===== src/rtl/ej32_xu_pkg.sv =====
// Shared types for the eJ32 extended-arithmetic unit: operation codes, FSM states
// and small op-class helpers used by the unit's decode.
package ej32_pkg;

    typedef enum logic [3:0] {
        XU_MUL  = 4'd0,
        XU_MULH = 4'd1,
        XU_DIV  = 4'd2,
        XU_REM  = 4'd3,
        XU_DIVU = 4'd4,
        XU_REMU = 4'd5,
        XU_SHL  = 4'd6,
        XU_SHR  = 4'd7,
        XU_USHR = 4'd8
    } xu_op_t;

    typedef enum logic [1:0] {
        IDLE = 2'd0,
        CALC = 2'd1,
        FIX  = 2'd2,
        DONE = 2'd3
    } xu_st_t;

    function automatic logic is_div_op(input logic [3:0] op);
        return (op == XU_DIV) || (op == XU_REM) || (op == XU_DIVU) || (op == XU_REMU);
    endfunction

    function automatic logic is_mul_op(input logic [3:0] op);
        return (op == XU_MUL) || (op == XU_MULH);
    endfunction

    // Ops whose operands are reduced to magnitudes and sign-fixed afterwards.
    function automatic logic is_sgn_op(input logic [3:0] op);
        return (op == XU_MUL) || (op == XU_MULH) || (op == XU_DIV) || (op == XU_REM);
    endfunction

endpackage


===== src/rtl/ej32_xu_div.sv =====
// Iterative restoring divider on unsigned magnitudes, one quotient bit per step.
// start loads operands and the step counter; last flags the final step.
module xu_seq_div
    import ej32_pkg::*;
#(
    parameter int DSZ = 32
) (
    input  logic           clk,
    input  logic           rst_n,
    input  logic           start,
    input  logic           step,
    input  logic [DSZ-1:0] dividend,
    input  logic [DSZ-1:0] divisor,
    output logic           last,
    output logic [DSZ-1:0] quo,
    output logic [DSZ-1:0] rem
);

    localparam int CW = $clog2(DSZ);

    logic [DSZ-1:0] dvs;
    logic [CW-1:0]  cnt;
    logic [DSZ:0]   partial;
    logic [DSZ:0]   trial;

    always_comb begin
        partial = {rem, quo[DSZ-1]};
        trial   = partial - {1'b0, dvs};
        last    = (cnt == '0);
    end

    always_ff @(posedge clk or negedge rst_n) begin
        if (!rst_n) begin
            dvs <= '0;
            quo <= '0;
            rem <= '0;
            cnt <= '0;
        end else if (start) begin
            dvs <= divisor;
            quo <= dividend;
            rem <= '0;
            cnt <= CW'(DSZ - 1);
        end else if (step) begin
            // A clear MSB in trial means the shifted remainder covers the divisor.
            if (!trial[DSZ]) begin
                rem <= trial[DSZ-1:0];
                quo <= {quo[DSZ-2:0], 1'b1};
            end else begin
                rem <= partial[DSZ-1:0];
                quo <= {quo[DSZ-2:0], 1'b0};
            end
            if (cnt != '0) begin
                cnt <= cnt - 1'b1;
            end
        end
    end

endmodule


===== src/rtl/ej32_xu.sv =====
// eJ32 extended-arithmetic unit: multiply, divide/remainder and shifts on NOS/TOS
// behind a req/bsy/done handshake.
//   state | meaning
//   IDLE  | waiting for req
//   CALC  | one divide or shift-add step per cycle
//   FIX   | apply result signs
//   DONE  | done pulse, r/dz valid; may accept the next req
module ej32_xu
    import ej32_pkg::*;
#(
    parameter int DSZ     = 32,
    parameter int MUL_SEQ = 0
) (
    input  logic           clk,
    input  logic           rst_n,
    input  logic           req,
    input  logic [3:0]     op,
    input  logic [DSZ-1:0] a,
    input  logic [DSZ-1:0] b,
    input  logic           kill,
    output logic           bsy,
    output logic           done,
    output logic [DSZ-1:0] r,
    output logic           dz
);

    localparam int SW = $clog2(DSZ);

    xu_st_t           st;
    logic [3:0]       op_q;
    logic             neg_q;
    logic             neg_r;
    logic             sgn_op;
    logic             to_calc;
    logic             accept;
    logic             start;
    logic             step;
    logic             last;
    logic [SW-1:0]    sh;
    logic [DSZ-1:0]   mag_a;
    logic [DSZ-1:0]   mag_b;
    logic [DSZ-1:0]   quo;
    logic [DSZ-1:0]   rem;
    logic [DSZ-1:0]   imm_r;
    logic             imm_dz;
    logic [DSZ-1:0]   fix_r;
    logic [2*DSZ-1:0] prod_c;
    logic [2*DSZ-1:0] prod_s;
    logic [2*DSZ-1:0] prod_f;
    logic [DSZ-1:0]   mcand;
    logic [DSZ-1:0]   acc_hi;
    logic [DSZ-1:0]   acc_lo;
    logic [DSZ:0]     mul_sum;

    always_comb begin
        sh      = b[SW-1:0];
        sgn_op  = is_sgn_op(op);
        mag_a   = (sgn_op && a[DSZ-1]) ? -a : a;
        mag_b   = (sgn_op && b[DSZ-1]) ? -b : b;
        to_calc = (is_div_op(op) && (b != '0)) || (is_mul_op(op) && (MUL_SEQ != 0));
        accept  = req && !kill && ((st == IDLE) || (st == DONE));
        start   = accept && to_calc;
        step    = (st == CALC);
    end

    // Single-cycle results; divide ops only land here with a zero divisor.
    always_comb begin
        prod_c = {{DSZ{a[DSZ-1]}}, a} * {{DSZ{b[DSZ-1]}}, b};
        imm_r  = '0;
        imm_dz = 1'b0;
        case (op)
            XU_MUL:  imm_r = (MUL_SEQ == 0) ? prod_c[DSZ-1:0] : '0;
            XU_MULH: imm_r = (MUL_SEQ == 0) ? prod_c[2*DSZ-1:DSZ] : '0;
            XU_DIV, XU_DIVU: begin
                imm_r  = '1;
                imm_dz = 1'b1;
            end
            XU_REM, XU_REMU: begin
                imm_r  = a;
                imm_dz = 1'b1;
            end
            XU_SHL:  imm_r = a << sh;
            XU_SHR:  imm_r = $signed(a) >>> sh;
            XU_USHR: imm_r = a >> sh;
            default: imm_r = '0;
        endcase
    end

    always_comb begin
        mul_sum = {1'b0, acc_hi} + (acc_lo[0] ? {1'b0, mcand} : '0);
        prod_s  = {acc_hi, acc_lo};
        prod_f  = neg_q ? -prod_s : prod_s;
        case (op_q)
            XU_MUL:          fix_r = prod_f[DSZ-1:0];
            XU_MULH:         fix_r = prod_f[2*DSZ-1:DSZ];
            XU_DIV, XU_DIVU: fix_r = neg_q ? -quo : quo;
            XU_REM, XU_REMU: fix_r = neg_r ? -rem : rem;
            default:         fix_r = '0;
        endcase
    end

    xu_seq_div #(.DSZ(DSZ)) u_div (
        .clk      (clk),
        .rst_n    (rst_n),
        .start    (start),
        .step     (step),
        .dividend (mag_a),
        .divisor  (mag_b),
        .last     (last),
        .quo      (quo),
        .rem      (rem)
    );

    // Shift-add multiplier: the multiplier shifts out of acc_lo as product bits shift in.
    always_ff @(posedge clk or negedge rst_n) begin
        if (!rst_n) begin
            mcand  <= '0;
            acc_hi <= '0;
            acc_lo <= '0;
        end else if (MUL_SEQ != 0) begin
            if (start) begin
                mcand  <= mag_a;
                acc_hi <= '0;
                acc_lo <= mag_b;
            end else if (step) begin
                {acc_hi, acc_lo} <= {mul_sum, acc_lo[DSZ-1:1]};
            end
        end
    end

    always_ff @(posedge clk or negedge rst_n) begin
        if (!rst_n) begin
            st    <= IDLE;
            bsy   <= 1'b0;
            done  <= 1'b0;
            r     <= '0;
            dz    <= 1'b0;
            op_q  <= '0;
            neg_q <= 1'b0;
            neg_r <= 1'b0;
        end else begin
            done <= 1'b0;
            case (st)
                IDLE, DONE: begin
                    if (accept) begin
                        op_q  <= op;
                        neg_q <= sgn_op && (a[DSZ-1] ^ b[DSZ-1]);
                        neg_r <= sgn_op && a[DSZ-1];
                        if (to_calc) begin
                            st  <= CALC;
                            bsy <= 1'b1;
                        end else begin
                            st   <= DONE;
                            done <= 1'b1;
                            r    <= imm_r;
                            dz   <= imm_dz;
                        end
                    end else begin
                        st <= IDLE;
                    end
                end
                CALC: begin
                    if (kill) begin
                        st  <= IDLE;
                        bsy <= 1'b0;
                    end else if (last) begin
                        st <= FIX;
                    end
                end
                FIX: begin
                    bsy <= 1'b0;
                    if (kill) begin
                        st <= IDLE;
                    end else begin
                        st   <= DONE;
                        done <= 1'b1;
                        r    <= fix_r;
                        dz   <= 1'b0;
                    end
                end
                default: begin
                    st  <= IDLE;
                    bsy <= 1'b0;
                end
            endcase
        end
    end

endmodule


===== config.mk =====
export PLATFORM = asap7
export DESIGN_NAME = ej32_xu
export DESIGN_NICKNAME = d
export VERILOG_FILES = /design/src/rtl/ej32_xu_pkg.sv /design/src/rtl/ej32_xu_div.sv /design/src/rtl/ej32_xu.sv
export SDC_FILE = /design/constraint.sdc
export NUM_CORES = 2
export LEC_CHECK = 0
export ABC_AREA = 1
export BUFFER_PORTS_ARGS = -buffer_cell BUFx2_ASAP7_75t_R
export CAP_MARGIN = 0
export CORE_MARGIN = 1
export CORE_UTILIZATION = 40
export CORNER = WC
export CTS_CLUSTER_DIAMETER = 8
export CTS_CLUSTER_SIZE = 25
export DETAILED_ROUTE_END_ITERATION = 10
export GPL_ROUTABILITY_DRIVEN = 1
export PLACE_DENSITY_LB_ADDON = 0.3
export SETUP_SLACK_MARGIN = 50.0
export SYNTH_ARGS = -nofsm -noshare
export SYNTH_HDL_FRONTEND = slang
export SYNTH_HIERARCHICAL = 1
export SYNTH_MINIMUM_KEEP_SIZE = 0
export SYNTH_SLANG_ARGS = --single-unit

===== constraint.sdc =====
# times in ps, capacitances in fF
create_clock -name clk -period 3240 [get_ports clk]
set_input_delay 324 -clock clk [delete_from_list [all_inputs] [get_ports clk]]
set_output_delay 324 -clock clk [all_outputs]
set_load 3 [all_outputs]

===== asap7_excerpts/config.mk =====
# Some lines of asap7/config.mk
# A value set with ?= is a default, which the design's own settings replace.
export DONT_USE_CELLS          = *x1p*_ASAP7* *xp*_ASAP7*
export DONT_USE_CELLS          += SDF* ICG*
export IO_PLACER_H             ?= M4
export IO_PLACER_V             ?= M5
export MIN_ROUTING_LAYER       ?= M2
export MIN_CLK_ROUTING_LAYER   ?= M4
export MAX_ROUTING_LAYER       ?= M7

===== asap7_excerpts/tech.lef =====
# Some lines of asap7/lef/asap7_tech_1x_201209.lef
LAYER M1
  TYPE ROUTING ;
  DIRECTION VERTICAL ;
  PITCH 0.036 ;
  WIDTH 0.018 ;
END M1
LAYER M2
  TYPE ROUTING ;
  DIRECTION HORIZONTAL ;
  WIDTH 0.018 ;
  PITCH 0.045 0.036 ;
END M2
LAYER M3
  TYPE ROUTING ;
  DIRECTION VERTICAL ;
  PITCH 0.036 ;
  WIDTH 0.018 ;
END M3
LAYER M4
  TYPE ROUTING ;
  DIRECTION HORIZONTAL ;
  PITCH 0.048 ;
  WIDTH 0.024 ;
END M4
LAYER M5
  TYPE ROUTING ;
  DIRECTION VERTICAL ;
  PITCH 0.048 ;
  WIDTH 0.024 ;
END M5
LAYER M6
  TYPE ROUTING ;
  DIRECTION HORIZONTAL ;
  PITCH 0.064 ;
  WIDTH 0.032 ;
END M6
LAYER M7
  TYPE ROUTING ;
  DIRECTION VERTICAL ;
  PITCH 0.064 ;
  WIDTH 0.032 ;
  TYPE ROUTING ;
  DIRECTION VERTICAL ;
END M7
# Some lines of asap7/lef/asap7sc7p5t_28_R_1x_220121a.lef
SITE asap7sc7p5t
  CLASS CORE ;
  SIZE 0.054 BY 0.270 ;
END asap7sc7p5t

===== asap7_excerpts/setRC.tcl =====
# Some lines of asap7/setRC.tcl
# kohm/um and fF/um, for estimates until the routed wires are extracted.
set_layer_rc -layer M2 -resistance 4.62311E-02 -capacitance 1.84542E-01
set_layer_rc -layer M3 -resistance 3.63251E-02 -capacitance 1.53955E-01
set_layer_rc -layer M4 -resistance 2.03083E-02 -capacitance 1.89434E-01
set_layer_rc -layer M5 -resistance 1.93005E-02 -capacitance 1.71593E-01
set_layer_rc -layer M6 -resistance 1.18619E-02 -capacitance 1.76146E-01
set_layer_rc -layer M7 -resistance 1.25311E-02 -capacitance 1.47030E-01
set_wire_rc -signal -resistance 3.23151E-02 -capacitance 1.73323E-01
set_wire_rc -clock -resistance 5.13971E-02 -capacitance 1.44549E-01

===== asap7_excerpts/cells.lib =====
/* An excerpt, not the whole library; the values are those that the flow read. It holds, for a
   selection of cell families, the type with the most instances after synthesis. Some cells of the
   worst setup path after synthesis are included. Some of that path's arcs have their delay table,
   with only the index points near the path's slews and loads. Of an arc's conditions, only those
   that set its delay on the path are kept. Units and nominal conditions, the same in each file, are
   given once. Everything else is left out. */
/* asap7/lib/NLDM/asap7sc7p5t_INVBUF_RVT_SS_nldm_220122.lib.gz */
library (asap7sc7p5t_INVBUF_RVT_SS_nldm_211120) {
  delay_model : table_lookup;
  capacitive_load_unit (1,ff);
  leakage_power_unit : "1pW";
  time_unit : "1ps";
  voltage_unit : "1V";
  input_threshold_pct_fall : 50;
  input_threshold_pct_rise : 50;
  nom_temperature : 100;
  nom_voltage : 0.63;
  output_threshold_pct_fall : 50;
  output_threshold_pct_rise : 50;
  slew_lower_threshold_pct_fall : 10;
  slew_lower_threshold_pct_rise : 10;
  slew_upper_threshold_pct_fall : 90;
  slew_upper_threshold_pct_rise : 90;
  operating_conditions (PVT_0P63V_100C) {
    process : 1;
    temperature : 100;
    voltage : 0.63;
  }
  lu_table_template (delay_template_7x7_x1) {
    variable_1 : input_net_transition;
    variable_2 : total_output_net_capacitance;
  }
  cell (BUFx2_ASAP7_75t_R) {
    area : 0.0729;
    pin (Y) {
      direction : output;
      function : "A";
      timing () {
        related_pin : "A";
        timing_sense : positive_unate;
        timing_type : combinational;
        cell_rise (delay_template_7x7_x1) {
          index_1 ("10, 20, 40, 80");
          index_2 ("2.88, 5.76, 11.52");
          values ( \
            "31.6256, 41.1868, 59.9505", \
            "35.1704, 44.8399, 63.53", \
            "41.9959, 51.6744, 70.2806", \
            "52.3365, 62.1418, 80.8792" \
          );
        }
      }
    }
    pin (A) {
      direction : input;
      capacitance : 0.5065;
    }
  }
  cell (INVx1_ASAP7_75t_R) {
    area : 0.04374;
    leakage_power () {
      value : 707.158;
    }
    pin (Y) {
      direction : output;
      function : "!A";
    }
    pin (A) {
      direction : input;
      capacitance : 0.578766;
    }
  }
}
/* asap7/lib/NLDM/asap7sc7p5t_OA_RVT_SS_nldm_211120.lib.gz */
library (asap7sc7p5t_OA_RVT_SS_nldm_211120) {
  lu_table_template (delay_template_7x7_x1) {
    variable_1 : input_net_transition;
    variable_2 : total_output_net_capacitance;
  }
  cell (OAI21x1_ASAP7_75t_R) {
    area : 0.11664;
    pin (Y) {
      direction : output;
      function : "(!A1 * !A2) + (!B)";
      timing () {
        related_pin : "A1";
        timing_sense : negative_unate;
        timing_type : combinational;
        cell_fall (delay_template_7x7_x1) {
          index_1 ("20, 40");
          index_2 ("2.88, 5.76, 11.52, 23.04");
          values ( \
            "24.3574, 37.0268, 62.2047, 112.372", \
            "29.4123, 42.3568, 67.5714, 117.476" \
          );
        }
      }
    }
    pin (A1) {
      direction : input;
      capacitance : 1.02824;
    }
    pin (A2) {
      direction : input;
      capacitance : 0.874367;
    }
    pin (B) {
      direction : input;
      capacitance : 1.16756;
    }
  }
}
/* asap7/lib/NLDM/asap7sc7p5t_SIMPLE_RVT_SS_nldm_211120.lib.gz */
library (asap7sc7p5t_SIMPLE_RVT_SS_nldm_211120) {
  lu_table_template (delay_template_7x7_x1) {
    variable_1 : input_net_transition;
    variable_2 : total_output_net_capacitance;
  }
  cell (AND2x2_ASAP7_75t_R) {
    area : 0.08748;
    leakage_power () {
      value : 2258.46;
    }
    pin (Y) {
      direction : output;
      function : "(A * B)";
    }
    pin (A) {
      direction : input;
      capacitance : 0.447496;
    }
    pin (B) {
      direction : input;
      capacitance : 0.490388;
    }
  }
  cell (FAx1_ASAP7_75t_R) {
    area : 0.20412;
    leakage_power () {
      value : 2874.07;
    }
    pin (CON) {
      direction : output;
      function : "(!A * !B) + (!A * !CI) + (!B * !CI)";
    }
    pin (SN) {
      direction : output;
      function : "(A * B * !CI) + (A * !B * CI) + (!A * B * CI) + (!A * !B * !CI)";
    }
    pin (A) {
      direction : input;
      capacitance : 1.68142;
    }
    pin (B) {
      direction : input;
      capacitance : 1.83977;
    }
    pin (CI) {
      direction : input;
      capacitance : 1.3961;
    }
  }
  cell (NAND2x2_ASAP7_75t_R) {
    area : 0.1458;
    pin (Y) {
      direction : output;
      function : "(!A) + (!B)";
      timing () {
        related_pin : "B";
        timing_sense : negative_unate;
        timing_type : combinational;
        cell_fall (delay_template_7x7_x1) {
          index_1 ("20, 40, 80, 160");
          index_2 ("1.44, 2.88");
          values ( \
            "13.8464, 17.4987", \
            "17.7914, 22.8616", \
            "22.7876, 29.7979", \
            "28.6457, 38.2814" \
          );
        }
      }
    }
    pin (A) {
      direction : input;
      capacitance : 1.79122;
    }
    pin (B) {
      direction : input;
      capacitance : 1.91095;
    }
  }
  cell (XNOR2x2_ASAP7_75t_R) {
    area : 0.16038;
    pin (Y) {
      direction : output;
      function : "(A * B) + (!A * !B)";
      timing () {
        related_pin : "B";
        timing_sense : positive_unate;
        timing_type : combinational;
        when : "A";
        cell_fall (delay_template_7x7_x1) {
          index_1 ("10, 20");
          index_2 ("1.44, 2.88");
          values ( \
            "41.0996, 46.6549", \
            "43.4133, 48.9818" \
          );
        }
      }
    }
    pin (A) {
      direction : input;
      capacitance : 0.902191;
    }
    pin (B) {
      direction : input;
      capacitance : 0.858791;
    }
  }
}

## Cells and area after synthesis, for the excerpt's cell types

Instances and area:

| library cell | number | area (um^2) |
|---|---|---|
| INVx1 | 2251 | 98.459 |
| AND2x2 | 1198 | 104.801 |
| FAx1 | 1021 | 208.407 |
| BUFx2 | 372 | 27.119 |
| OAI21x1 | 332 | 38.724 |
| XNOR2x2 | 109 | 17.481 |
| NAND2x2 | 8 | 1.166 |
| types not in the excerpt (39) | 2581 | 313.732 |
| total | 7872 | 809.890 |

## Cell delays on the worst setup path before layout

OpenSTA, ideal clock, no wires.

- Path kind: in2reg
- Arrival at the input port: 324.0 ps

Arc by arc:

| library cell | pins | edge in and out | input transition (ps) | fanout | load capacitance (fF) | cell delay (ps) | arrival at the output (ps) |
|---|---|---|---|---|---|---|---|
| BUFx4f | A->Y | rise->rise | 0.0 | 8 | 6.66 | 28.2 | 352.2 |
| BUFx2 | A->Y | rise->rise | 29.5 | 10 | 5.45 | 47.0 | 399.3 |
| BUFx2 | A->Y | rise->rise | 44.3 | 10 | 8.19 | 60.6 | 459.9 |
| BUFx2 | A->Y | rise->rise | 63.5 | 10 | 6.43 | 60.0 | 519.9 |
| NAND2x1 | A->Y | rise->fall | 51.7 | 1 | 1.68 | 25.6 | 545.5 |
| FAx1 | A->CON | fall->rise | 31.9 | 2 | 1.75 | 50.2 | 595.6 |
| INVx1 | A->Y | rise->fall | 82.2 | 2 | 2.90 | 44.6 | 640.2 |
| AOI21x1 | B->Y | fall->rise | 47.9 | 2 | 2.98 | 42.7 | 682.9 |
| NAND2x2 | B->Y | rise->fall | 58.3 | 3 | 2.71 | 25.3 | 708.3 |
| INVx1 | A->Y | fall->rise | 28.5 | 2 | 2.06 | 27.0 | 735.3 |
| OAI21x1 | A1->Y | rise->fall | 36.2 | 9 | 5.97 | 42.2 | 777.5 |
| NAND2x2 | B->Y | fall->rise | 68.8 | 7 | 5.26 | 47.0 | 824.5 |
| (+10 left out) | - | - | - | - | - | - | - |
| XNOR2x2 | B->Y | fall->rise | 158.9 | 5 | 3.92 | 79.3 | 1513.6 |
| INVx1 | A->Y | rise->fall | 40.5 | 1 | 0.51 | 16.4 | 1530.0 |
| AO21x1 | A1->Y | fall->fall | 16.2 | 2 | 1.04 | 34.9 | 1564.9 |
| AO21x1 | B->Y | fall->fall | 19.2 | 2 | 1.04 | 36.7 | 1601.7 |
| AO21x1 | B->Y | fall->fall | 18.3 | 2 | 1.09 | 36.9 | 1638.5 |
| AO21x1 | A1->Y | fall->fall | 18.8 | 1 | 1.06 | 35.8 | 1674.3 |
| AOI21x1 | B->Y | fall->rise | 18.6 | 1 | 1.17 | 22.0 | 1696.3 |
| OAI21x1 | B->Y | rise->fall | 29.9 | 1 | 0.77 | 19.0 | 1715.3 |
| XNOR2x2 | B->Y | fall->fall | 19.8 | 1 | 0.87 | 41.2 | 1756.5 |
| OAI21x1 | A2->Y | fall->rise | 16.1 | 1 | 0.92 | 19.2 | 1775.8 |
| NAND2x1 | B->Y | rise->fall | 33.8 | 1 | 1.03 | 18.4 | 1794.1 |
| AOI21x1 | A1->Y | fall->rise | 20.1 | 1 | 0.53 | 16.7 | 1810.8 |

- Arrival: 1810.8 ps
- Required time: 3203.2 ps
- Setup slack: 1392.4 ps

==> impl_metrics.toml <==
[floorplan]
start_util = 0.402
die_w_um = 47.0
num_rows = 166
dieArea_um2 = 2210
pin_count = 107
fp.dieH_um = 47.0
coreArea_um2 = 2010

[cts]
clkSlewWorstSetupHoldPaths_ps = 18
clk_latency_ps = 94
clk_path_buf_depth = 2
clock-sinks = 144
ctsHoldBuffers = 0
cts-root-buf = "BUFx16f"
tritoncts = "built"
postCtsSetupRepairBufs = 0
htree_levels = 4
cts-buffers-inserted = 17
post_cts_resized = 0

[finish]
final.fill_count = 10700
drive_above_1_share = 0.262
n_antenna_cell = 0
areaGrowthSynthToFinish_pct = 1.50
finalNetCount = 8921

[logic_synthesis]
syn_area_um2 = 810
ys_types = 46
synthFlopType = "DFFASRHQNx1"
synth.avg_cell_area_um2 = 0.103
yosysSeqAreaShare = 0.0674
ys_ff_latch = 144
synthCells = 7872
postSynth.asyncResetShare = 1.00
yosys_warnings = 33

[detailed_routing]
viasPerCell = 7.12
totalWireLength_mm = 20.3
drt_first_pass_iters = 4
drcViolationCount = 0
wl_per_cell_um = 2.46
vias = 58700
postRouteAntennaNets = 0
drtIter0Drc = 1329

[setup_path]
crit_family = "adder cells"
worst_setup_path_start_kind = "primary input"
crit_slowest_cell = "FAx1"
end_kind = "flop"
required_ps = 3292
path_buf_inv = 7
critical_path_arrival_ps = 1955
crit_fanout = 26
cpPeakStageDelay_ps = 181
crit_type = "in -> reg"

[global_routing]
track_usage = 0.112
overflow = 0
first_global_vias = 56800
grt_max_degree = 80
grt_pass1_wl_mm = 31.6

[sta]
rsz0062_at_grt = "no"
fin_crit_sh = 0.587
skew_ps = 10.9
finalSetupViolations = 0
hold_viol_final = 0
worst_pin_slew_ps = 268
fmax_mhz = 526
slew_headroom = 0.161
setup_tns_ps = 0
finalMaxSlewViolations = 0
period_needed_ps = 1903

[outcome]
status = "finished clean"

[place]
dp_hpwl_mm = 17.4
portBuffers = 106
place.gp.congestion = 0.648

[run]
cap_viol_max_count = 0

[worst_hold_path]
min_path_type = "reg -> reg"
-- final timing paths --
| path | from | end | slack, ps | cells past startpoint |
|---|---|---|---|---|
| max reg2reg | u_div/quo[31]$_DFFE_PN0P_ | u_div/rem[17]$_DFFE_PN0P_ | 2359 | 15 |
| min | r[4]$_DFFE_PN0P_ | r[4]$_DFFE_PN0P_ | 91 | 1 |
| max in group asynchronous | rst_n | u_div/rem[25]$_DFFE_PN0P_ | 2769 | 2 |
| min in group asynchronous | rst_n | r[3]$_DFFE_PN0P_ | 259 | 1 |
| max | a[31] | r[30]$_DFFE_PN0P_ | 1337 | 29 |
| min reg2reg | r[4]$_DFFE_PN0P_ | r[4]$_DFFE_PN0P_ | 91 | 1 |
-- cells in the mapped netlist, types with 22 or more instances --
cell,count,area (um^2)
INVx1,2251,98.5
NAND3x1,33,5.29
AND2x2,1198,105
NAND2x1,451,39.5
OA21x2,91,9.29
OAI21x1,332,38.7
XOR2x2,321,51.5
NOR2x1,427,37.4
XNOR2x2,109,17.5
AO22x1,26,3.41
FAx1,1021,208
BUFx2,372,27.1
AOI21x1,257,30.0
AO21x1,415,36.3
AO32x1,22,2.57
AO221x1,44,6.42
AND3x1,89,7.79
INVx2,29,1.69
DFFASRHQNx1,144,54.6
OR3x1,59,5.16
-- metal layers --
metal,global-route usage,wire (um),up-vias
M1,-,-,20400
M5,0.0148,434,4
M6,0,14,0
M7,0,0,-
M2,0.261,7160,34400
M4,0.0237,2180,249
M3,0.243,10500,3684
-- placed cells by master, fill, tap and decap left out, types with 26 or more instances in the layout --
cell type | synthesis | routed
XOR2x2 | 321 | 321
OA21x2 | 91 | 91
INVx1 | 2251 | 2244
XNOR2x2 | 109 | 109
AND2x2 | 1198 | 1198
AO22x1 | 26 | 26
FAx1 | 1021 | 1021
BUFx2 | 372 | 172
NAND2x1 | 451 | 451
AO21x1 | 415 | 415
OAI21x1 | 332 | 332
INVx2 | 29 | 34
TIEHIx1 | 2 | 144
DFFASRHQNx1 | 144 | 144
OR3x1 | 59 | 59
AND3x1 | 89 | 89
NAND3x1 | 33 | 33
AOI21x1 | 257 | 257
AO221x1 | 44 | 44
NOR2x1 | 427 | 427
-- sequential cells by signal (all words and copies together), names as in the netlist --
register   count
r             32
u_div/dvs     32
u_div/quo     32
u_div/rem     32
u_div/cnt      5
op_q           4
st             2
bsy            1
done           1
dz             1
neg_q          1
neg_r          1
-- cell type report --
cell class                 instances  area (um^2)  share of cell area
clock inverter                     9         1.08             0.00131
multi-input combinational       5046          624               0.760
tap                              416         12.1              0.0148
timing repair buffer             193         14.7              0.0179
clock buffer                      22         8.25              0.0100
inverter                        2282          100               0.122
sequential                       144         54.6              0.0664
tie                              144         6.30             0.00766
-- cell families after synthesis --
family	Yosys count	synth area share
fa+ha+maj	1038	0.260
compound gates	1236	0.166
simple gates	2341	0.260
flops	144	0.0674
buf+inv	2680	0.161
other cells	2	0.000108
xor+xnor	431	0.0854
-- stage by stage --
| stage | util | setup WS, ps | std cells | instance area [um^2] | hold WS [ps] |
|---|---|---|---|---|---|
| after floorplan | - | 1392 | 8014 | 816 | 80.3 |
| after global placement | 0.404 | 1235 | 8225 | 813 | 89.3 |
| after detailed placement | 0.404 | 1250 | 8225 | 813 | 90.1 |
| after CTS | 0.408 | 1341 | 8256 | 822 | 90.2 |
| after global routing | 0.408 | 1258 | 8256 | 822 | 97.7 |
| final | 0.408 | 1337 | 8256 | 822 | 91.3 |
Power is left out: the tool's default activity adds up to more than one toggle a clock period on the data nets, which glitch-free logic cannot reach.
